Note: the PDK is modified. The flow below ran on ASAP7 with modified .lib files, in which the cells' delays, pin capacitances and power were randomly rescaled. The results are therefore not those of the original ASAP7. The other PDK files (.lef, .gds, wire RC) are unchanged.

[config.mk]
export PLATFORM = asap7
export DESIGN_NAME = alu_seq_muldiv
export DESIGN_NICKNAME = d
export VERILOG_FILES = /design/src/rtl/alu_pkg.sv /design/src/rtl/alu_seq_core.sv /design/src/rtl/alu_seq_muldiv.sv
export SDC_FILE = /design/constraint.sdc
export NUM_CORES = 1
export LEC_CHECK = 0
export BC_NLDM_LIB_FILES = /design/modified/asap7sc7p5t_AO_RVT_FF_nldm_211120.lib /design/modified/asap7sc7p5t_INVBUF_RVT_FF_nldm_220122.lib /design/modified/asap7sc7p5t_OA_RVT_FF_nldm_211120.lib /design/modified/asap7sc7p5t_SIMPLE_RVT_FF_nldm_211120.lib /design/modified/asap7sc7p5t_SEQ_RVT_FF_nldm_220123.lib
export BUFFER_PORTS_ARGS = -buffer_cell BUFx2_ASAP7_75t_R
export CORE_ASPECT_RATIO = 1.1
export CORE_MARGIN = 2
export CORE_UTILIZATION = 30
export CORNER = BC
export CTS_CLUSTER_SIZE = 20
export DETAILED_ROUTE_END_ITERATION = 16
export GPL_TIMING_DRIVEN = 0
export SYNTH_ARGS = -nofsm -noshare
export SYNTH_HDL_FRONTEND = slang
export SYNTH_SLANG_ARGS = --single-unit
[constraint.sdc]
# times in ps, capacitances in fF
create_clock -name clk -period 265 [get_ports clk]
set_input_delay 26.5 -clock clk [delete_from_list [all_inputs] [get_ports clk]]
set_output_delay 26.5 -clock clk [all_outputs]
set_load 2 [all_outputs]
[src/rtl/alu_pkg.sv]
// alu_pkg: shared definitions for the sequential multiply/divide ALU.
//   - Opcode encodings (OP_ADD .. OP_RSVD)
//   - FSM state encoding (ST_IDLE, ST_MUL, ST_DIV, ST_DONE)
//   - clog2 helper for sizing the iteration counter
package alu_pkg;

    localparam logic [2:0] OP_ADD   = 3'b000;
    localparam logic [2:0] OP_SUB   = 3'b001;
    localparam logic [2:0] OP_AND   = 3'b010;
    localparam logic [2:0] OP_OR    = 3'b011;
    localparam logic [2:0] OP_SLT   = 3'b100;
    localparam logic [2:0] OP_MULTU = 3'b101;
    localparam logic [2:0] OP_DIVU  = 3'b110;
    localparam logic [2:0] OP_RSVD  = 3'b111;

    typedef enum logic [1:0] {
        ST_IDLE = 2'd0,
        ST_MUL  = 2'd1,
        ST_DIV  = 2'd2,
        ST_DONE = 2'd3
    } state_e;

    // Number of bits needed to hold values 0 .. v-1.
    function automatic int unsigned clog2(input int unsigned v);
        int unsigned r;
        int unsigned x;
        r = 0;
        x = v - 1;
        while (x > 0) begin
            r = r + 1;
            x = x >> 1;
        end
        return r;
    endfunction

endpackage

[src/rtl/alu_seq_core.sv]
// alu_seq_core: combinational add/sub/logic/SLT slice.
// Ports:
//   op       opcode (only ADD/SUB/AND/OR/SLT produce non-zero results)
//   a, b     operands
//   res      slice result
//   cout     adder carry-out, ADD/SUB only (SUB: 1 = no borrow)
//   overflow signed overflow, ADD/SUB only
module alu_seq_core
    import alu_pkg::*;
#(
    parameter int unsigned BUS = 8,
    parameter int unsigned OPW = 3
) (
    input  logic [OPW-1:0] op,
    input  logic [BUS-1:0] a,
    input  logic [BUS-1:0] b,
    output logic [BUS-1:0] res,
    output logic           cout,
    output logic           overflow
);

    logic           sub;
    logic [BUS-1:0] b_eff;
    logic [BUS-1:0] sum;
    logic           carry;
    logic           ovf_raw;

    // SLT reuses the subtractor: a < b (signed) is sign(a-b) xor overflow.
    assign sub   = (op == OP_SUB) || (op == OP_SLT);
    assign b_eff = sub ? ~b : b;
    assign {carry, sum} = {1'b0, a} + {1'b0, b_eff} + {{BUS{1'b0}}, sub};
    assign ovf_raw = (a[BUS-1] == b_eff[BUS-1]) && (sum[BUS-1] != a[BUS-1]);

    always_comb begin
        res      = '0;
        cout     = 1'b0;
        overflow = 1'b0;
        case (op)
            OP_ADD, OP_SUB: begin
                res      = sum;
                cout     = carry;
                overflow = ovf_raw;
            end
            OP_AND:  res = a & b;
            OP_OR:   res = a | b;
            OP_SLT:  res = {{(BUS-1){1'b0}}, sum[BUS-1] ^ ovf_raw};
            default: ;
        endcase
    end

endmodule

[src/rtl/alu_seq_muldiv.sv]
// alu_seq_muldiv: multi-cycle EX-stage ALU with start/ready/valid handshake.
// Single-cycle ADD/SUB/AND/OR/SLT, shift-add MULTU and restoring DIVU (BUS cycles each).
// Build option: define ALU_DIV_EN to include the divider; otherwise DIVU acts as the
// reserved opcode and div_by_zero is always 0.
// Ports:
//   clk, rst_n              clock, asynchronous active-low reset
//   start, op, a, b         request; sampled when start & ready
//   ready                   idle, can accept
//   valid                   one-cycle pulse when results/flags update
//   result_lo, result_hi    result/product low/quotient, product high/remainder
//   zero, cout, overflow, negative, div_by_zero   registered flags
module alu_seq_muldiv
    import alu_pkg::*;
#(
    parameter int unsigned BUS = 8,
    parameter int unsigned OPW = 3
) (
    input  logic           clk,
    input  logic           rst_n,
    input  logic           start,
    input  logic [OPW-1:0] op,
    input  logic [BUS-1:0] a,
    input  logic [BUS-1:0] b,
    output logic           ready,
    output logic           valid,
    output logic [BUS-1:0] result_lo,
    output logic [BUS-1:0] result_hi,
    output logic           zero,
    output logic           cout,
    output logic           overflow,
    output logic           negative,
    output logic           div_by_zero
);

    localparam int unsigned CW = clog2(BUS + 1);

    state_e state_q, state_d;

    logic [BUS-1:0]   a_q;
    logic [2*BUS-1:0] p_q, p_d;      // mul: {acc, multiplier}; div: {remainder, dividend/quotient}
    logic [CW-1:0]    cnt_q, cnt_d, cnt_inc;
    logic             accept, last, is_mul, is_divu, is_div, is_dbz;

    logic [BUS-1:0]   core_res;
    logic             core_cout, core_ovf;
    logic [BUS:0]     mul_sum;
    logic [2*BUS-1:0] mul_p;

    logic             load;
    logic [BUS-1:0]   fin_lo, fin_hi;
    logic             fin_cout, fin_ovf, fin_dbz;

    logic [BUS-1:0]   lo_q, hi_q;
    logic             zero_q, cout_q, ovf_q, neg_q, dbz_q;

    alu_seq_core #(
        .BUS (BUS),
        .OPW (OPW)
    ) u_core (
        .op       (op),
        .a        (a),
        .b        (b),
        .res      (core_res),
        .cout     (core_cout),
        .overflow (core_ovf)
    );

    assign accept  = start && (state_q == ST_IDLE);
    assign is_mul  = (op == OP_MULTU);
`ifdef ALU_DIV_EN
    assign is_divu = (op == OP_DIVU);
`else
    assign is_divu = 1'b0;
`endif
    assign is_div  = is_divu && (b != '0);
    assign is_dbz  = is_divu && (b == '0);
    assign last    = (cnt_q == CW'(BUS - 1));
    assign cnt_inc = (cnt_q == CW'(BUS)) ? cnt_q : cnt_q + 1'b1;

    // One shift-add step: add multiplicand if multiplier LSB set, then shift right.
    assign mul_sum = {1'b0, p_q[2*BUS-1:BUS]} + {1'b0, (p_q[0] ? a_q : {BUS{1'b0}})};
    assign mul_p   = {mul_sum, p_q[BUS-1:1]};

`ifdef ALU_DIV_EN
    logic [BUS-1:0]   b_q;
    logic [BUS:0]     div_sh, div_diff;
    logic [2*BUS-1:0] div_p;

    // Restoring step: shift in next dividend bit, subtract if it fits.
    assign div_sh   = {p_q[2*BUS-1:BUS], p_q[BUS-1]};
    assign div_diff = div_sh - {1'b0, b_q};
    assign div_p    = div_diff[BUS] ? {div_sh[BUS-1:0], p_q[BUS-2:0], 1'b0}
                                    : {div_diff[BUS-1:0], p_q[BUS-2:0], 1'b1};
`endif

    // State register
    always_ff @(posedge clk or negedge rst_n) begin
        if (!rst_n) begin
            state_q <= ST_IDLE;
        end else begin
            state_q <= state_d;
        end
    end

    // Next-state logic
    always_comb begin
        state_d = state_q;
        case (state_q)
            ST_IDLE: begin
                if (accept) begin
                    if (is_mul)      state_d = ST_MUL;
                    else if (is_div) state_d = ST_DIV;
                    else             state_d = ST_DONE;
                end
            end
            ST_MUL:  if (last) state_d = ST_DONE;
`ifdef ALU_DIV_EN
            ST_DIV:  if (last) state_d = ST_DONE;
`endif
            ST_DONE: state_d = ST_IDLE;
            default: state_d = ST_IDLE;
        endcase
    end

    // FSM outputs
    always_comb begin
        ready = (state_q == ST_IDLE);
        valid = (state_q == ST_DONE);
    end

    // Datapath next-state and result capture
    always_comb begin
        p_d      = p_q;
        cnt_d    = cnt_q;
        load     = 1'b0;
        fin_lo   = '0;
        fin_hi   = '0;
        fin_cout = 1'b0;
        fin_ovf  = 1'b0;
        fin_dbz  = 1'b0;
        case (state_q)
            ST_IDLE: begin
                if (accept) begin
                    cnt_d = '0;
                    if (is_mul) begin
                        p_d = {{BUS{1'b0}}, b};
                    end else if (is_div) begin
                        p_d = {{BUS{1'b0}}, a};
                    end else if (is_dbz) begin
                        load    = 1'b1;
                        fin_lo  = '1;
                        fin_hi  = a;
                        fin_dbz = 1'b1;
                    end else begin
                        load     = 1'b1;
                        fin_lo   = core_res;
                        fin_cout = core_cout;
                        fin_ovf  = core_ovf;
                    end
                end
            end
            ST_MUL: begin
                p_d   = mul_p;
                cnt_d = cnt_inc;
                if (last) begin
                    load   = 1'b1;
                    fin_lo = mul_p[BUS-1:0];
                    fin_hi = mul_p[2*BUS-1:BUS];
                end
            end
`ifdef ALU_DIV_EN
            ST_DIV: begin
                p_d   = div_p;
                cnt_d = cnt_inc;
                if (last) begin
                    load   = 1'b1;
                    fin_lo = div_p[BUS-1:0];
                    fin_hi = div_p[2*BUS-1:BUS];
                end
            end
`endif
            default: ;
        endcase
    end

    always_ff @(posedge clk or negedge rst_n) begin
        if (!rst_n) begin
            a_q   <= '0;
            p_q   <= '0;
            cnt_q <= '0;
        end else begin
            if (accept) a_q <= a;
            p_q   <= p_d;
            cnt_q <= cnt_d;
        end
    end

`ifdef ALU_DIV_EN
    always_ff @(posedge clk or negedge rst_n) begin
        if (!rst_n) begin
            b_q <= '0;
        end else if (accept) begin
            b_q <= b;
        end
    end
`endif

    // Results only change on the edge that enters DONE, so they hold while busy.
    always_ff @(posedge clk or negedge rst_n) begin
        if (!rst_n) begin
            lo_q   <= '0;
            hi_q   <= '0;
            zero_q <= 1'b0;
            cout_q <= 1'b0;
            ovf_q  <= 1'b0;
            neg_q  <= 1'b0;
            dbz_q  <= 1'b0;
        end else if (load) begin
            lo_q   <= fin_lo;
            hi_q   <= fin_hi;
            zero_q <= (fin_lo == '0);
            cout_q <= fin_cout;
            ovf_q  <= fin_ovf;
            neg_q  <= fin_lo[BUS-1];
            dbz_q  <= fin_dbz;
        end
    end

    assign result_lo   = lo_q;
    assign result_hi   = hi_q;
    assign zero        = zero_q;
    assign cout        = cout_q;
    assign overflow    = ovf_q;
    assign negative    = neg_q;
    assign div_by_zero = dbz_q;

endmodule

[asap7_excerpts/config.mk]
# Excerpt of asap7/config.mk
# The design's config.mk overrides what is set with ?=.
export DONT_USE_CELLS          = *x1p*_ASAP7* *xp*_ASAP7*
export DONT_USE_CELLS          += SDF* ICG*
export IO_PLACER_H             ?= M4
export IO_PLACER_V             ?= M5
export MIN_ROUTING_LAYER       ?= M2
export MIN_CLK_ROUTING_LAYER   ?= M4
export MAX_ROUTING_LAYER       ?= M7
[asap7_excerpts/tech.lef]
# Excerpt of asap7/lef/asap7_tech_1x_201209.lef
LAYER M2
  TYPE ROUTING ;
  DIRECTION HORIZONTAL ;
  WIDTH 0.018 ;
  PITCH 0.045 0.036 ;
END M2
LAYER M3
  TYPE ROUTING ;
  DIRECTION VERTICAL ;
  PITCH 0.036 ;
  WIDTH 0.018 ;
END M3
LAYER M4
  TYPE ROUTING ;
  DIRECTION HORIZONTAL ;
  PITCH 0.048 ;
  WIDTH 0.024 ;
END M4
LAYER M5
  TYPE ROUTING ;
  DIRECTION VERTICAL ;
  PITCH 0.048 ;
  WIDTH 0.024 ;
END M5
LAYER M6
  TYPE ROUTING ;
  DIRECTION HORIZONTAL ;
  PITCH 0.064 ;
  WIDTH 0.032 ;
END M6
LAYER M7
  TYPE ROUTING ;
  DIRECTION VERTICAL ;
  PITCH 0.064 ;
  WIDTH 0.032 ;
  TYPE ROUTING ;
  DIRECTION VERTICAL ;
END M7
# Excerpt of asap7/lef/asap7sc7p5t_28_R_1x_220121a.lef
SITE asap7sc7p5t
  CLASS CORE ;
  SIZE 0.054 BY 0.270 ;
END asap7sc7p5t
[asap7_excerpts/setRC.tcl]
# Excerpt of asap7/setRC.tcl
# Resistance in kohm and capacitance in fF, per um of wire. Final timing uses extracted values instead.
set_layer_rc -layer M2 -resistance 4.62311E-02 -capacitance 1.84542E-01
set_layer_rc -layer M3 -resistance 3.63251E-02 -capacitance 1.53955E-01
set_layer_rc -layer M4 -resistance 2.03083E-02 -capacitance 1.89434E-01
set_layer_rc -layer M5 -resistance 1.93005E-02 -capacitance 1.71593E-01
set_layer_rc -layer M6 -resistance 1.18619E-02 -capacitance 1.76146E-01
set_layer_rc -layer M7 -resistance 1.25311E-02 -capacitance 1.47030E-01
set_wire_rc -signal -resistance 3.23151E-02 -capacitance 1.73323E-01
set_wire_rc -clock -resistance 5.13971E-02 -capacitance 1.44549E-01
[asap7_excerpts/modified/cells.lib]
/* modified .lib (not the original values) */
/* Excerpt of the modified library that the flow read. Cells: for some kinds of gate, the type with
   the most total area after synthesis of run 1. Some cells of the worst setup path after layout of
   run 1 are included. Delay tables are given for some arcs of that path, cut to the rows and
   columns near its slews and loads. Of an arc's conditions, only those that set its delay on the
   path are kept. The other tables are samples, cut to their first index points. All files have the
   units and conditions of the first. Other cells, attributes and tables are omitted. */
/* /design/modified/asap7sc7p5t_AO_RVT_FF_nldm_211120.lib (modified) */
library (asap7sc7p5t_AO_RVT_FF_nldm_211120) {
  delay_model : table_lookup;
  capacitive_load_unit (1,ff);
  leakage_power_unit : "1pW";
  time_unit : "1ps";
  voltage_unit : "1V";
  input_threshold_pct_fall : 50;
  input_threshold_pct_rise : 50;
  nom_voltage : 0.77;
  output_threshold_pct_fall : 50;
  output_threshold_pct_rise : 50;
  slew_lower_threshold_pct_fall : 10;
  slew_lower_threshold_pct_rise : 10;
  slew_upper_threshold_pct_fall : 90;
  slew_upper_threshold_pct_rise : 90;
  lu_table_template (delay_template_7x7_x1) {
    variable_1 : input_net_transition;
    variable_2 : total_output_net_capacitance;
  }
  power_lut_template (power_template_7x7_x1) {
    variable_1 : input_transition_time;
    variable_2 : total_output_net_capacitance;
  }
  cell (AO21x1_ASAP7_75t_R) {
    area : 0.08748;
    leakage_power () {
      value : 137.785;
    }
    pin (Y) {
      direction : output;
      function : "(A1 * A2) + (B)";
      timing () {
        related_pin : "A1";
        timing_sense : positive_unate;
        timing_type : combinational;
        cell_rise (delay_template_7x7_x1) {
          index_1 ("5, 10");
          index_2 ("0.72, 1.44");
          values ( \
            "9.35218, 11.0775", \
            "10.0181, 11.7462" \
          );
        }
      }
      internal_power () {
        related_pin : "B";
        when : "(!A1 * !A2)";
        rise_power (power_template_7x7_x1) {
          index_1 ("5, 10, 20");
          index_2 ("0.72, 1.44");
          values ( \
            "0.127054, 0.133031", \
            "0.120954, 0.125872", \
            "0.117382, 0.12184" \
          );
        }
      }
    }
    pin (A1) {
      direction : input;
      capacitance : 0.632408;
    }
    pin (A2) {
      direction : input;
      capacitance : 0.646856;
    }
    pin (B) {
      direction : input;
      capacitance : 0.647152;
    }
  }
}
/* /design/modified/asap7sc7p5t_INVBUF_RVT_FF_nldm_220122.lib (modified) */
library (asap7sc7p5t_INVBUF_RVT_FF_nldm_211120) {
  lu_table_template (delay_template_7x7_x1) {
    variable_1 : input_net_transition;
    variable_2 : total_output_net_capacitance;
  }
  power_lut_template (power_template_7x7_x1) {
    variable_1 : input_transition_time;
    variable_2 : total_output_net_capacitance;
  }
  cell (BUFx2_ASAP7_75t_R) {
    area : 0.0729;
    leakage_power () {
      value : 86.9786;
    }
    pin (Y) {
      direction : output;
      function : "A";
      timing () {
        related_pin : "A";
        timing_sense : positive_unate;
        timing_type : combinational;
        cell_fall (delay_template_7x7_x1) {
          index_1 ("10, 20, 40");
          index_2 ("5.76, 11.52");
          values ( \
            "16.825, 22.377", \
            "19.3346, 24.8528", \
            "23.3451, 28.9358" \
          );
        }
      }
    }
    pin (A) {
      direction : input;
      capacitance : 0.559731;
    }
  }
  cell (INVx1_ASAP7_75t_R) {
    area : 0.04374;
    leakage_power () {
      value : 39.1394;
    }
    pin (Y) {
      direction : output;
      function : "!A";
      timing () {
        related_pin : "A";
        timing_sense : negative_unate;
        timing_type : combinational;
        cell_rise (delay_template_7x7_x1) {
          index_1 ("5, 10");
          index_2 ("0.72, 1.44");
          values ( \
            "3.80956, 5.2581", \
            "4.89367, 6.49158" \
          );
        }
      }
      internal_power () {
        related_pin : "A";
        rise_power (power_template_7x7_x1) {
          index_1 ("5, 10, 20");
          index_2 ("0.72, 1.44, 2.88");
          values ( \
            "0.124891, 0.128626, 0.131691", \
            "0.120249, 0.122497, 0.124772", \
            "0.12187, 0.122749, 0.123482" \
          );
        }
      }
    }
    pin (A) {
      direction : input;
      capacitance : 0.861482;
    }
  }
}
/* /design/modified/asap7sc7p5t_OA_RVT_FF_nldm_211120.lib (modified) */
library (asap7sc7p5t_OA_RVT_FF_nldm_211120) {
  lu_table_template (delay_template_7x7_x1) {
    variable_1 : input_net_transition;
    variable_2 : total_output_net_capacitance;
  }
  cell (OA21x2_ASAP7_75t_R) {
    area : 0.10206;
    leakage_power () {
      value : 236.786;
    }
    pin (Y) {
      direction : output;
      function : "(A1 * B) + (A2 * B)";
    }
    pin (A1) {
      direction : input;
      capacitance : 0.562705;
    }
    pin (A2) {
      direction : input;
      capacitance : 0.590126;
    }
    pin (B) {
      direction : input;
      capacitance : 0.579052;
    }
  }
  cell (OAI22x1_ASAP7_75t_R) {
    area : 0.1458;
    pin (Y) {
      direction : output;
      function : "(!A1 * !A2) + (!B1 * !B2)";
      timing () {
        related_pin : "B1";
        timing_sense : negative_unate;
        timing_type : combinational;
        when : "(A1 * A2 * !B2)";
        cell_rise (delay_template_7x7_x1) {
          index_1 ("5, 10");
          index_2 ("0.72, 1.44, 2.88");
          values ( \
            "6.26465, 7.55433, 10.1131", \
            "7.07526, 8.37191, 10.9438" \
          );
        }
      }
    }
    pin (A1) {
      direction : input;
      capacitance : 1.08985;
    }
    pin (A2) {
      direction : input;
      capacitance : 1.21502;
    }
    pin (B1) {
      direction : input;
      capacitance : 1.00499;
    }
    pin (B2) {
      direction : input;
      capacitance : 1.13683;
    }
  }
}
/* /design/modified/asap7sc7p5t_SIMPLE_RVT_FF_nldm_211120.lib (modified) */
library (asap7sc7p5t_SIMPLE_RVT_FF_nldm_250407) {
  lu_table_template (delay_template_7x7) {
    variable_1 : input_net_transition;
    variable_2 : total_output_net_capacitance;
  }
  cell (AND2x2_ASAP7_75t_R) {
    area : 0.08748;
    cell_leakage_power : 172.726;
    leakage_power () {
      value : 172.726;
    }
    pin (Y) {
      direction : output;
      function : "(A * B)";
      timing () {
        related_pin : "A";
        timing_sense : positive_unate;
        timing_type : combinational;
        cell_rise (delay_template_7x7) {
          index_1 ("5, 10");
          index_2 ("1.44, 2.88, 5.76");
          values ( \
            "12.754, 14.9379, 18.7051", \
            "13.6053, 15.7871, 19.5493" \
          );
        }
      }
    }
    pin (A) {
      direction : input;
      capacitance : 0.695598;
    }
    pin (B) {
      direction : input;
      capacitance : 0.709724;
    }
  }
  cell (FAx1_ASAP7_75t_R) {
    area : 0.20412;
    cell_leakage_power : 155.61;
    leakage_power () {
      value : 155.61;
    }
    pin (CON) {
      direction : output;
      function : "(!A * !B) + (!A * !CI) + (!B * !CI)";
      timing () {
        related_pin : "CI";
        timing_sense : negative_unate;
        timing_type : combinational;
        when : "(A * !B)";
        cell_fall (delay_template_7x7) {
          index_1 ("10, 20, 40, 80, 160");
          index_2 ("0.72, 1.44, 2.88");
          values ( \
            "8.70702, 10.8517, 15.036", \
            "10.7416, 12.9541, 17.1498", \
            "13.4798, 16.3963, 21.3279", \
            "16.9433, 20.7306, 27.2299", \
            "21.1261, 26.1082, 34.5654" \
          );
        }
      }
    }
    pin (SN) {
      direction : output;
      function : "(A * B * !CI) + (A * !B * CI) + (!A * B * CI) + (!A * !B * !CI)";
    }
    pin (A) {
      direction : input;
      capacitance : 2.02285;
    }
    pin (B) {
      direction : input;
      capacitance : 2.21956;
    }
    pin (CI) {
      direction : input;
      capacitance : 1.63478;
    }
  }
  cell (NAND2x1_ASAP7_75t_R) {
    area : 0.08748;
    cell_leakage_power : 142.394;
    leakage_power () {
      value : 142.394;
    }
    pin (Y) {
      direction : output;
      function : "(!A) + (!B)";
      timing () {
        related_pin : "A";
        timing_sense : negative_unate;
        timing_type : combinational;
        cell_rise (delay_template_7x7) {
          index_1 ("5, 10");
          index_2 ("0.72, 1.44, 2.88");
          values ( \
            "7.44474, 9.36691, 13.1033", \
            "9.01822, 10.9519, 14.7137" \
          );
        }
      }
    }
    pin (A) {
      direction : input;
      capacitance : 1.4782;
    }
    pin (B) {
      direction : input;
      capacitance : 1.48035;
    }
  }
  cell (NOR2x1_ASAP7_75t_R) {
    area : 0.08748;
    cell_leakage_power : 52.2951;
    leakage_power () {
      value : 52.2951;
    }
    pin (Y) {
      direction : output;
      function : "(!A * !B)";
      timing () {
        related_pin : "A";
        timing_sense : negative_unate;
        timing_type : combinational;
        cell_rise (delay_template_7x7) {
          index_1 ("5, 10");
          index_2 ("0.72, 1.44");
          values ( \
            "5.49154, 7.02048", \
            "6.47794, 8.05568" \
          );
        }
      }
    }
    pin (A) {
      direction : input;
      capacitance : 0.99139;
    }
    pin (B) {
      direction : input;
      capacitance : 1.00481;
    }
  }
  cell (OR2x2_ASAP7_75t_R) {
    area : 0.08748;
    pin (Y) {
      direction : output;
      function : "(A) + (B)";
      timing () {
        related_pin : "A";
        timing_sense : positive_unate;
        timing_type : combinational;
        cell_fall (delay_template_7x7) {
          index_1 ("20, 40");
          index_2 ("1.44, 2.88, 5.76");
          values ( \
            "14.8303, 16.6479, 19.679", \
            "17.3759, 19.2539, 22.3678" \
          );
        }
      }
    }
    pin (A) {
      direction : input;
      capacitance : 0.72339;
    }
    pin (B) {
      direction : input;
      capacitance : 0.720773;
    }
  }
  cell (OR3x1_ASAP7_75t_R) {
    area : 0.08748;
    cell_leakage_power : 106.298;
    leakage_power () {
      value : 106.298;
    }
    pin (Y) {
      direction : output;
      function : "(A) + (B) + (C)";
    }
    pin (A) {
      direction : input;
      capacitance : 0.823656;
    }
    pin (B) {
      direction : input;
      capacitance : 0.772616;
    }
    pin (C) {
      direction : input;
      capacitance : 0.814298;
    }
  }
  cell (TIEHIx1_ASAP7_75t_R) {
    area : 0.04374;
    cell_leakage_power : 1.21078;
    leakage_power () {
      value : 1.21078;
    }
    pin (H) {
      direction : output;
      function : "1";
    }
  }
  cell (XNOR2x2_ASAP7_75t_R) {
    area : 0.16038;
    cell_leakage_power : 288.663;
    leakage_power () {
      value : 288.663;
    }
    pin (Y) {
      direction : output;
      function : "(A * B) + (!A * !B)";
    }
    pin (A) {
      direction : input;
      capacitance : 1.33116;
    }
    pin (B) {
      direction : input;
      capacitance : 1.24764;
    }
  }
  cell (XOR2x2_ASAP7_75t_R) {
    area : 0.16038;
    pin (Y) {
      direction : output;
      function : "(A * !B) + (!A * B)";
      timing () {
        related_pin : "B";
        timing_sense : non_unate;
        timing_type : combinational;
        cell_rise (delay_template_7x7) {
          index_1 ("20, 40");
          index_2 ("1.44, 2.88, 5.76");
          values ( \
            "20.4137, 22.3025, 25.5219", \
            "23.6024, 25.4828, 28.698" \
          );
        }
      }
    }
    pin (A) {
      direction : input;
      capacitance : 1.22487;
    }
    pin (B) {
      direction : input;
      capacitance : 1.33054;
    }
  }
}
/* /design/modified/asap7sc7p5t_SEQ_RVT_FF_nldm_220123.lib (modified) */
library (asap7sc7p5t_SEQ_RVT_FF_nldm_220123) {
  lu_table_template (delay_template_7x7) {
    variable_1 : input_net_transition;
    variable_2 : total_output_net_capacitance;
  }
  power_lut_template (passive_power_template_7x1) {
    variable_1 : input_transition_time;
  }
  cell (DFFASRHQNx1_ASAP7_75t_R) {
    area : 0.37908;
    leakage_power () {
      value : 188.764;
    }
    pin (QN) {
      direction : output;
      function : "IQN";
      timing () {
        related_pin : "CLK";
        timing_sense : non_unate;
        timing_type : rising_edge;
        cell_fall (delay_template_7x7) {
          index_1 ("10, 20");
          index_2 ("1.44, 2.88, 5.76");
          values ( \
            "41.1383, 47.3286, 56.7664", \
            "43.8784, 50.0771, 59.5154" \
          );
        }
      }
    }
    pin (CLK) {
      direction : input;
      capacitance : 0.593719;
      internal_power () {
        when : "(!D * !RESETN * !SETN * !QN)";
        rise_power (passive_power_template_7x1) {
          index_1 ("5, 10, 20");
          values ( \
            "0.264255, 0.260431, 0.256728" \
          );
        }
      }
    }
    pin (D) {
      direction : input;
      capacitance : 0.735646;
    }
    pin (RESETN) {
      direction : input;
      capacitance : 0.947433;
    }
    pin (SETN) {
      direction : input;
      capacitance : 1.37406;
    }
    ff (IQN,IQNN) {
      clear : "!SETN";
      clocked_on : "CLK";
      next_state : "!D";
      preset : "!RESETN";
    }
  }
}
# results with the modified .lib
; Cells and area after synthesis of run 1, for the excerpt's cell types
[synth_cells_by_type]
columns = cell_type, count, total_area_um2
row1 = DFFASRHQNx1, 49, 18.575
row2 = AO21x1, 31, 2.712
row3 = INVx1, 49, 2.143
row4 = NAND2x1, 24, 2.100
row5 = OA21x2, 19, 1.939
row6 = BUFx2, 25, 1.822
row7 = NOR2x1, 20, 1.750
row8 = XNOR2x2, 10, 1.604
row9 = OAI22x1, 10, 1.458
row10 = FAx1, 7, 1.429
row11 = AND2x2, 11, 0.962
row12 = OR3x1, 11, 0.962
row13 = OR2x2, 10, 0.875
row14 = XOR2x2, 5, 0.802
row15 = TIEHIx1, 1, 0.044
row16 = types not in the excerpt (24), 102, 12.393
row17 = total, 384, 51.569

; Slew, load and delay along the final worst setup path of run 1
; Extracted parasitics: loads include the wires, and delays are computed at the effective capacitance, not at the whole load.
[layout_launch]
path_kind = register -> register
launch_clock_arrival_ps = 36.0
[layout_path_arcs]
columns = cell_type, pins, edges, wire_delay_in_ps, input_transition_ps, fanout, load_fF, cell_delay_ps
row1 = DFFASRHQNx1, CLK to QN, rise to fall, 0.0, 19.4, 2, 1.62, 44.4
row2 = BUFx2, A to Y, fall to fall, 0.1, 19.8, 10, 10.24, 23.1
row3 = OR2x2, A to Y, fall to fall, 0.6, 24.3, 1, 2.33, 16.4
row4 = FAx1, B to CON, fall to rise, 0.2, 7.9, 1, 1.71, 14.7
row5 = FAx1, CI to CON, rise to fall, 0.1, 25.4, 1, 1.79, 14.9
row6 = FAx1, CI to CON, fall to rise, 0.1, 20.3, 1, 1.67, 16.2
row7 = FAx1, CI to CON, rise to fall, 0.1, 25.4, 1, 1.78, 14.9
row8 = FAx1, CI to CON, fall to rise, 0.1, 20.2, 3, 4.21, 25.4
row9 = FAx1, CI to CON, rise to fall, 0.2, 44.8, 1, 1.36, 16.6
row10 = XOR2x2, B to Y, fall to rise, 0.1, 21.1, 1, 1.46, 20.6
row11 = XNOR2x2, A to Y, rise to fall, 0.1, 6.8, 2, 2.40, 19.1
row12 = OAI22x1, B1 to Y, fall to rise, 0.2, 8.1, 1, 0.84, 7.0
[layout_capture]
arrival_time_ps = 271.3
t_required_ps = 288.5
setup_slack_ps = 17.2

# results with the modified .lib
==> flow_metrics.tcl, run 1 <==
set metrics [dict create \
    num-nets-final 498 \
    relSlewSlack_pct 53.0 \
    ff2ff_setup_slack_ps 17 \
    worstPathMaxFanout 10 \
    syn2layout_area_growth_pct 15.4 \
    postLayoutSetupSlackWorst_ps 17.2 \
    gp_congestion 0.541 \
    fmaxAchievable_mhz 4040 \
    slew_viol_final 0 \
    num_vias 3747 \
    dr.pass1.iters 4 \
    reg2regPathDepth 11 \
    rr_startpoint "p_q[0]$_DFFE_PN0P_" \
    path_class "register to register" \
    num_rows 50 \
    n_antenna_cell 0 \
    period_share_pct 93.5 \
    vias_per_cell 6.57 \
    grt_max_degree 50 \
    finalCriticalPeriod_ps 248 \
    numCtsBuffers 5 \
    portBuffers 30 \
    placed_cell_area_um2 58.8 \
    p_leak_nw 43.6 \
    crit_chain "BUFx2, OR2x2, FAx1, FAx1, FAx1, FAx1, FAx1, FAx1, XOR2x2, XNOR2x2, OAI22x1" \
    ir_worst_vdd_uv 5240 \
    cp-start-kind "register" \
    slowest_stage "DFFASRHQNx1" \
    routed_wl_mm 1.14 \
    hold_viol 0 \
    hp-class "input port to register" \
    fin_area_um2 59.5 \
    cpMostUsedCell "FAx1" \
    synth-seq-cells 49 \
    cts_tree "built" \
    reg2reg_to "result_hi[6]$_DFFE_PN0P_" \
    outcome "finished clean" \
    post-route-util_pct 35.5 \
    cts_setup_buffers 0 \
    hp-start "a[0]" \
    grtUsageTotal_pct 4.74 \
    synth-main-ff-cell "DFFASRHQNx1" \
    wl_m3_um 561 \
    grt_pass1_vias 3377 \
    first_iter_violations 168 \
    worst_pin_slew_ps 150 \
    min_to "a_q[0]$_DFFE_PN0P_" \
    post_drt_wl_per_cell_um 1.99 \
    clkLatencyLatePin_ps 37 \
    synth_area_per_cell_um2 0.134 \
    start_util_pct 30.8 \
    num_io_pins 45 \
    synthesis.instances 384 \
    chipWidth_um 16.5 \
    worst-endpoint-arrival_ps 271 \
    synth-seq-area-share_pct 36.0 \
    yosysUniqueCellTypes 39 \
    m2_length_um 436 \
    yosys_warnings 1 \
    synth-async-reset-ratio_pct 100 \
    die_h_um 17.8 \
    p_per_area_mw_per_mm2 29800 \
    dp_worst_setup_slack_ps -11.7 \
    crit_path_max_incr_delay_ps 44 \
    dr_wl_m4_um 97 \
    clock_skew_ps 3.16 \
    syn_area_um2 51.6 \
    cts-resized-gates 0 \
    core_um2 168 \
    clk_pin_slew_ps 20 \
    rsz0062_at_grt "no" \
    clk_path_buf_depth 2 \
    htreeDepth 2 \
    grt_pass1_wl_mm 1.80 \
    clock-sinks 49 \
    drc 0 \
    endpoint_kind "register" \
    critPathRequiredTime_ps 288 \
    cts_hold_buf 0 \
    gr-total-overflow 0 \
    setup-violations-final 0 \
    dpl.hpwl_um 924 \
    die_area_um2 293 \
    ant_nets 0 \
    hold_depth 2 \
    cap_violations 0 \
    drive_gt1_share_pct 33.0 \
    cts-root-buf "BUFx4" \
]
==> cell usage in the layout, fill, tap and decap left out, drive strengths merged <==
master / instances
TIELO: 1
AND3: 8
NAND2: 25
MAJ: 9
AO21: 31
AO32: 15
AND2: 11
DFFASRHQN: 49
AO222: 2
OR2: 10
OA211: 16
OA21: 19
XNOR2: 10
AOI21: 11
AO22: 5
NAND3: 2
OR4: 5
OR3: 11
TIEHI: 49
INV: 52
AOI211: 1
OAI21: 9
NOR2: 20
FA: 7
OR5: 1
AND4: 3
XOR2: 6
BUF: 66
OAI22: 10
AO221: 5
NOR3: 1
==> per-stage QoR <==
stage	instances	total power [mW]	hold WS (ps)	TNS [ps]
6_report	570	1.77	0.399	0
5_1_grt	570	1.85	0.292	0
4_1_cts	570	1.79	0.359	0
3_5_place_dp	562	1.62	35.7	-11.7
3_3_place_gp	562	1.61	35.7	-11.0
2_1_floorplan	432	1.43	9.93	0
==> where the power goes <==
group          total (mW)  internal, mW  switching [mW]
logic                1.11         0.511           0.604
registers           0.492         0.378           0.114
clock network       0.166        0.0548           0.111
total                1.77         0.943           0.828
==> worst max-delay path by stage <==
stage | from | depth (start not counted) | endpoint
2_1_floorplan | op[0] | 14 | zero$_DFFE_PN0P_
3_3_place_gp | op[0] | 14 | zero$_DFFE_PN0P_
3_5_place_dp | op[0] | 14 | zero$_DFFE_PN0P_
4_1_cts | p_q[0]$_DFFE_PN0P_ | 11 | result_hi[6]$_DFFE_PN0P_
5_1_grt | p_q[0]$_DFFE_PN0P_ | 11 | result_hi[6]$_DFFE_PN0P_
6_report | p_q[0]$_DFFE_PN0P_ | 11 | result_hi[6]$_DFFE_PN0P_
==> cell usage after synthesis, types with 2 or more instances <==
cell type,instances,share of area (%)
AND2x2,11,1.9
AO221x1,5,1.4
OA211x2,16,3.6
BUFx6f,2,0.57
AO22x1,3,0.76
NOR2x1,20,3.4
OAI21x1,9,2.0
AO32x1,15,3.4
BUFx2,25,3.5
AND3x1,7,1.2
AOI21x1,11,2.5
XNOR2x2,10,3.1
OR2x2,10,1.7
XOR2x2,5,1.6
AO22x2,2,0.57
MAJx2,9,2.3
NAND2x1,24,4.1
FAx1,7,2.8
NAND3x1,2,0.62
OR3x1,11,1.9
AND4x1,3,0.59
AO21x1,31,5.3
OAI22x1,10,2.8
OR4x1,5,0.99
DFFASRHQNx1,49,36
AO222x2,2,0.68
BUFx3,2,0.34
OA21x2,19,3.8
INVx1,49,4.2
==> flip-flops by register name, summed over array words and instances (netlist names), 2 cells and up <==
| signal | cells |
|---|---|
| p_q | 16 |
| a_q | 8 |
| result_hi | 8 |
| result_lo | 8 |
| cnt_q | 4 |
| state_q | 2 |
==> area by class of cell <==
type | count | area [µm²]
inverter | 49 | 2.14
sequential | 49 | 18.6
multi-input combinational | 253 | 28.1
clock inverter | 3 | 0.248
clock buffer | 5 | 0.510
fill | 837 | 108
tap | 100 | 2.92
tie | 50 | 2.19
buffer | 31 | 2.65
timing repair buffer | 30 | 2.19
==> routing by layer <==
layer  GRT usage, %  share of wire, %  vias up
M7                0                 0        -
M5             1.75               3.4        0
M2             10.7                38     2117
M4             1.38               8.5       30
M6                0                 0        0
M1                -                 -     1425
M3             9.29                49      175
==> cell families after synthesis <==
kind of cell / Yosys count / share of synthesized area, %
DFF: 49 / 36.0
adders and majority gates: 16 / 5.06
xor gates and xnor gates: 16 / 5.00
other: 2 / 0.170
buffers and inverters: 80 / 9.30
AOI/OAI and AO/OA: 124 / 27.1
and+or+nand+nor: 97 / 17.3
==> critical path: cells and delay by family (launching register included) <==
| family | cells | cell delay [ps] |
|---|---|---|
| adders and majority gates | 6 | 103 |
| AOI/OAI and AO/OA | 1 | 7 |
| and+or+nand+nor | 1 | 16 |
| xor gates and xnor gates | 2 | 40 |
| DFF | 1 | 44 |
| buffers and inverters | 1 | 23 |
Note: power is estimated with default switching activity, not from simulation.
==> inputs of run 2 (changes only) <==
Settings changed: PLACE_DENSITY set to 0.46.
# results with the modified .lib
==> run 2 against run 1 <==
Effect of this change: clock power up 2%; via count increased by 2.2%; fmax is 0.22% higher; design area did not move; non-clock buffer count is the same; first-iteration DRC count decreased by 14%; routed wire length rose by 8.7%; global-route usage rose by 0.35 points; sequential share of layout area did not move; clock skew is 0.37 ps lower; critical path depth unchanged; setup slack better by 0.54 ps; largest cell class unchanged.
==> flow_metrics.tcl, run 2 (synthesis gave the netlist of run 1 again) <==
set metrics [dict create \
    outcome "finished clean" \
    gr-total-overflow 0 \
    clock-sinks 49 \
    layout_commonest_cell "BUFx2" \
    period_share_pct 93.3 \
    vias_per_cell 6.72 \
    post_drt_wl_per_cell_um 2.16 \
    worstPathMaxFanout 10 \
    cts_setup_buffers 0 \
    gp_congestion 0.524 \
    cts_hold_buf 0 \
    grtUsageTotal_pct 5.09 \
    critPathRequiredTime_ps 289 \
    slew_viol_final 0 \
    worst-endpoint-arrival_ps 271 \
    tns_ps 0 \
    clk_path_buf_depth 2 \
    n_antenna_cell 0 \
    num_io_pins 45 \
    numCtsBuffers 5 \
    portBuffers 30 \
    grt_pass1_wl_mm 1.92 \
    p_per_area_mw_per_mm2 30000 \
    die_h_um 17.8 \
    num_vias 3829 \
    hp-class "input port to register" \
    hold_viol 0 \
    ant_nets 0 \
    clk_pin_slew_ps 19 \
    cap_violations 0 \
    dp.cells 562 \
    dp_worst_setup_slack_ps -11.7 \
    grt_max_degree 50 \
    dpl.hpwl_um 975 \
    num-nets-final 498 \
    clock_skew_ps 2.79 \
    cpMostUsedCell "FAx1" \
    largest_reg_flops 16 \
    grt_pass1_vias 3459 \
    crit_path_max_incr_delay_ps 44 \
    start_util_pct 30.8 \
    routed_wl_mm 1.23 \
    postLayoutSetupSlackWorst_ps 17.8 \
    layout_common_cells "55 x BUFx2, 49 x INVx1, 49 x DFFASRHQNx1, 49 x TIEHIx1, 31 x AO21x1" \
    die_area_um2 293 \
    first_iter_violations 144 \
    clkLatencyLatePin_ps 36 \
    setup-violations-final 0 \
    final_cells 570 \
    syn2layout_area_growth_pct 15.4 \
    rsz0062_at_grt "no" \
    crit_chain "BUFx2, OR2x2, FAx1, FAx1, FAx1, FAx1, FAx1, FAx1, XOR2x2, XNOR2x2, OAI22x1" \
    slowest_stage "DFFASRHQNx1" \
    num_rows 50 \
    htreeDepth 2 \
    regMostFlops "p_q" \
    p_leak_nw 43.6 \
    ir_worst_vdd_uv 5140 \
    chipWidth_um 16.5 \
    core_um2 168 \
    cts_tree "built" \
    drive_gt1_share_pct 33.0 \
    finalCriticalPeriod_ps 247 \
    cts-resized-gates 0 \
    path_class "register to register" \
    drc 0 \
    endpoint_kind "register" \
    cts-root-buf "BUFx4" \
    fmaxAchievable_mhz 4040 \
    worst_pin_slew_ps 165 \
    relSlewSlack_pct 48.4 \
    cp-start-kind "register" \
    dr.pass1.iters 4 \
]
==> run 2: cell count changes in the layout (fill, tap and decap cells not counted) <==
cell	before	now
INVx6	0	1
INVx3	0	1
INVx4	1	0
INVx5	1	0
==> run 2: worst paths after layout <==
path                                               start                  endpoint  slack (ps)  cells past startpoint
worst max-delay path                  p_q[0]$_DFFE_PN0P_  result_hi[6]$_DFFE_PN0P_          18                     11
min in group asynchronous                          rst_n  result_hi[4]$_DFFE_PN0P_          10                      1
worst max register to register        p_q[0]$_DFFE_PN0P_  result_hi[6]$_DFFE_PN0P_          18                     11
worst min register to register  result_lo[2]$_DFFE_PN0P_  result_lo[2]$_DFFE_PN0P_          35                      1
worst min-delay path                                a[0]        a_q[0]$_DFFE_PN0P_           2                      2
max in group asynchronous                          rst_n          zero$_DFFE_PN0P_         214                      1
==> run 2: stage by stage <==
stage          instance area (µm²)  util (%)  power (mW)  hold slack (ps)
2_1_floorplan                 53.7         -        1.43             9.93
3_3_place_gp                  58.8      35.1        1.62             35.7
3_5_place_dp                  58.8      35.1        1.63             35.7
4_1_cts                       59.5      35.5        1.80            0.573
5_1_grt                       59.5      35.5        1.86            0.109
6_report                      59.5      35.5        1.79             1.98
==> run 2: worst max-delay path, delay by kind of cell, from the launching register on <==
family                   cells  cell delay [ps]
adder cells (fa/ha/maj)      6              104
flip-flops                   1               44
XOR/XNOR                     2               40
buffers and inverters        1               23
AND/OR/NAND/NOR              1               16
AO/OA/AOI/OAI                1                7
==> run 2: power breakdown <==
group	switching, mW	leakage, nW	internal [mW]	total [mW]
sequential	0.115	5.55	0.378	0.493
clock	0.115	0.596	0.0550	0.170
combinational	0.612	37.4	0.511	1.12
total	0.841	43.6	0.944	1.79
==> run 2: cell type report <==
class                           count  area (µm²)
Buffer                             31        2.65
Sequential cell                    49        18.6
Inverter                           49        2.14
Clock inverter                      3       0.248
Multi-Input combinational cell    253        28.1
Tap cell                          100        2.92
Timing Repair Buffer               30        2.19
Fill cell                         876         108
Tie cell                           50        2.19
Clock buffer                        5       0.510
==> run 2: metal layers <==
metal | GRT usage (%) | vias to the layer above | routed length, µm
M7 | 0 | - | 0
M2 | 12.3 | 2200 | 512
M1 | - | 1426 | -
M5 | 1.25 | 0 | 26
M4 | 1.24 | 27 | 82
M6 | 0 | 0 | 0
M3 | 9.99 | 176 | 612
==> inputs of run 3 (changes only) <==
Settings changed: ABC_AREA set to 1.
# results with the modified .lib
==> run 3 against run 2 <==
Effect of this change: sequential share of layout area shrank 0.58 points; synthesized cell count grew 8.1%; sequential power shrank 8.5%; critical path depth grew 1; design area grew 1.9%; die area is essentially flat; sequential cell count is the same; clock power is essentially flat; global-route usage shrank 0.21 points; synthesized area is essentially flat; first-iteration DRC count shrank 41%; combinational power shrank 4%; highest routed layer unchanged.
==> flow_metrics.tcl, run 3 <==
set metrics [dict create \
    outcome "finished clean" \
    num_io_pins 45 \
    period_share_pct 90.4 \
    tns_ps 0 \
    numCtsBuffers 5 \
    dr_wl_m4_um 71 \
    grtUsageTotal_pct 4.88 \
    finalCriticalPeriod_ps 240 \
    gp_congestion 0.543 \
    syn_area_um2 51.6 \
    clk_pin_slew_ps 20 \
    ir_worst_vdd_uv 5150 \
    chipWidth_um 16.5 \
    relSlewSlack_pct 40.0 \
    dr.pass1.iters 4 \
    post-route-util_pct 36.2 \
    core_um2 168 \
    slew_viol_final 0 \
    clkLatencyLatePin_ps 37 \
    portBuffers 41 \
    worstPathMaxFanout 7 \
    n_antenna_cell 0 \
    clk_path_buf_depth 2 \
    synth_top_area_share_pct 36.0 \
    post_drt_wl_per_cell_um 1.88 \
    yosysUniqueCellTypes 33 \
    die_h_um 17.8 \
    cts_setup_buffers 0 \
    dpl.hpwl_um 961 \
    synth-main-ff-cell "DFFASRHQNx1" \
    num-nets-final 544 \
    layout_common_cells "92 x INVx1, 58 x BUFx2, 56 x NOR2x1" \
    p_leak_nw 42.1 \
    rsz0062_at_grt "no" \
    regMostFlops "p_q" \
    syn2layout_area_growth_pct 17.6 \
    yosys_warnings 1 \
    vias_per_cell 6.05 \
    synth-seq-cells 49 \
    synth_area_per_cell_um2 0.124 \
    fmaxAchievable_mhz 4170 \
    cp-start-kind "register" \
    worst_pin_slew_ps 192 \
    cts_tree "built" \
    gr-total-overflow 0 \
    num_rows 50 \
    grt_pass1_vias 3445 \
    critPathRequiredTime_ps 290 \
    ff2ff_setup_slack_ps 25 \
    synth-seq-area-share_pct 36.0 \
    setup-violations-final 0 \
    die_area_um2 293 \
    hp-class "input port to register" \
    fill_cells 904 \
    layout_commonest_cell "INVx1" \
    cap_violations 0 \
    clock_skew_ps 4.03 \
    endpoint_kind "register" \
    ant_nets 0 \
    synth_area_leaders "DFFASRHQNx1 36%, NOR2x1 9.5%, INVx1 7.8%" \
    m2_length_um 505 \
    p_per_area_mw_per_mm2 27900 \
    synthesis.instances 415 \
    synth-async-reset-ratio_pct 100 \
    drc 0 \
    cts-resized-gates 0 \
    clock-sinks 49 \
    htreeDepth 2 \
    path_class "register to register" \
    num_vias 3725 \
    worst-endpoint-arrival_ps 265 \
    wl_m3_um 555 \
    cts-root-buf "BUFx4" \
    start_util_pct 30.8 \
    synth.most_common_cell "INVx1" \
    synth_common_cells "92 x INVx1, 56 x NOR2x1, 49 x DFFASRHQNx1" \
    grt_max_degree 50 \
    grt_pass1_wl_mm 1.81 \
    first_iter_violations 85 \
    synth_top_cell_by_area "DFFASRHQNx1" \
    largest_reg_flops 16 \
    drive_gt1_share_pct 23.8 \
    routed_wl_mm 1.16 \
    hold_viol 0 \
]
## run 3: cell count changes after synthesis, sizes merged, moves of 10 or more
cell / previous run / this run
OR3: 11 / 0
OAI22: 10 / 0
NOR2: 20 / 57
BUF: 31 / 17
OAI21: 9 / 30
INV: 49 / 96
OA211: 16 / 1
## run 3: where the power goes
group / internal (mW) / leakage [nW] / switching (mW) / total, mW
Sequential: 0.361 / 5.45 / 0.0898 / 0.451
Clock: 0.0624 / 0.594 / 0.107 / 0.170
Combinational: 0.461 / 36.0 / 0.609 / 1.07
Total: 0.884 / 42.1 / 0.806 / 1.69
## run 3: area by class of cell
class / instances / area, µm² / area share [%]
Multi-Input combinational cell: 251 / 27.2 / 44.8
Sequential cell: 49 / 18.6 / 30.6
Inverter: 96 / 4.30 / 7.09
Timing Repair Buffer: 45 / 3.28 / 5.41
Tap cell: 100 / 2.92 / 4.81
Tie cell: 50 / 2.19 / 3.60
Buffer: 17 / 1.47 / 2.43
Clock buffer: 6 / 0.612 / 1.01
Clock inverter: 2 / 0.160 / 0.264
## run 3: cells by family after synthesis
kind of cell,Yosys count,share of synthesized area [%]
AO/OA/AOI/OAI,119,25.6
XOR/XNOR,11,3.45
adder cells (fa/ha/maj),15,4.80
buffers and inverters,113,11.2
flip-flops,49,36.0
other,2,0.170
AND/OR/NAND/NOR,106,18.8
## run 3: through the flow
step / cells / area, µm² / setup WS (ps) / total power [mW] / hold WS (ps)
finish: 616 / 60.7 / 25.4 / 1.69 / 1.53
global placement: 604 / 59.6 / 25.1 / 1.53 / 38.5
global route: 616 / 60.7 / 13.1 / 1.77 / 0.211
detailed placement: 604 / 59.6 / 24.8 / 1.53 / 38.4
CTS: 615 / 60.6 / 22.1 / 1.70 / 0.279
floorplan: 463 / 53.7 / 37.4 / 1.35 / 9.93
## run 3: what timing repair did
item                                    4_1_cts  5_1_grt
hold endpoints to repair                      3        1
endpoints found under the setup margin        0        0
hold buffers                                  3        1
## run 3: path summary, 6_finish.rpt
kind	depth (start not counted)	startpoint	to
setup / recovery	12	p_q[0]$_DFFE_PN0P_	p_q[13]$_DFFE_PN0P_
hold / removal	2	a[2]	a_q[2]$_DFFE_PN0P_
setup reg to reg	12	p_q[0]$_DFFE_PN0P_	p_q[13]$_DFFE_PN0P_
hold reg to reg	2	overflow$_DFFE_PN0P_	overflow$_DFFE_PN0P_
max in group asynchronous	1	rst_n	p_q[5]$_DFFE_PN0P_
min in group asynchronous	1	rst_n	result_lo[6]$_DFFE_PN0P_
## run 3: per-layer routing
metal  part of all wire (%)  track usage [%]  up-vias
M7                        0                0        -
M6                        0                0        0
M5                      2.2             1.21        0
M4                      6.1             1.53       28
M3                       48             9.48      112
M2                       44             11.5     2128
M1                        -                -     1457
## run 3: worst max-delay path: stages, from the launching register on
cell	delay (ps)
DFFASRHQNx1	39
BUFx2	19
INVx1	14
AND3x1	18
INVx1	8
FAx1	15
FAx1	15
FAx1	16
FAx1	15
FAx1	21
FAx1	26
INVx1	8
AO32x1	14
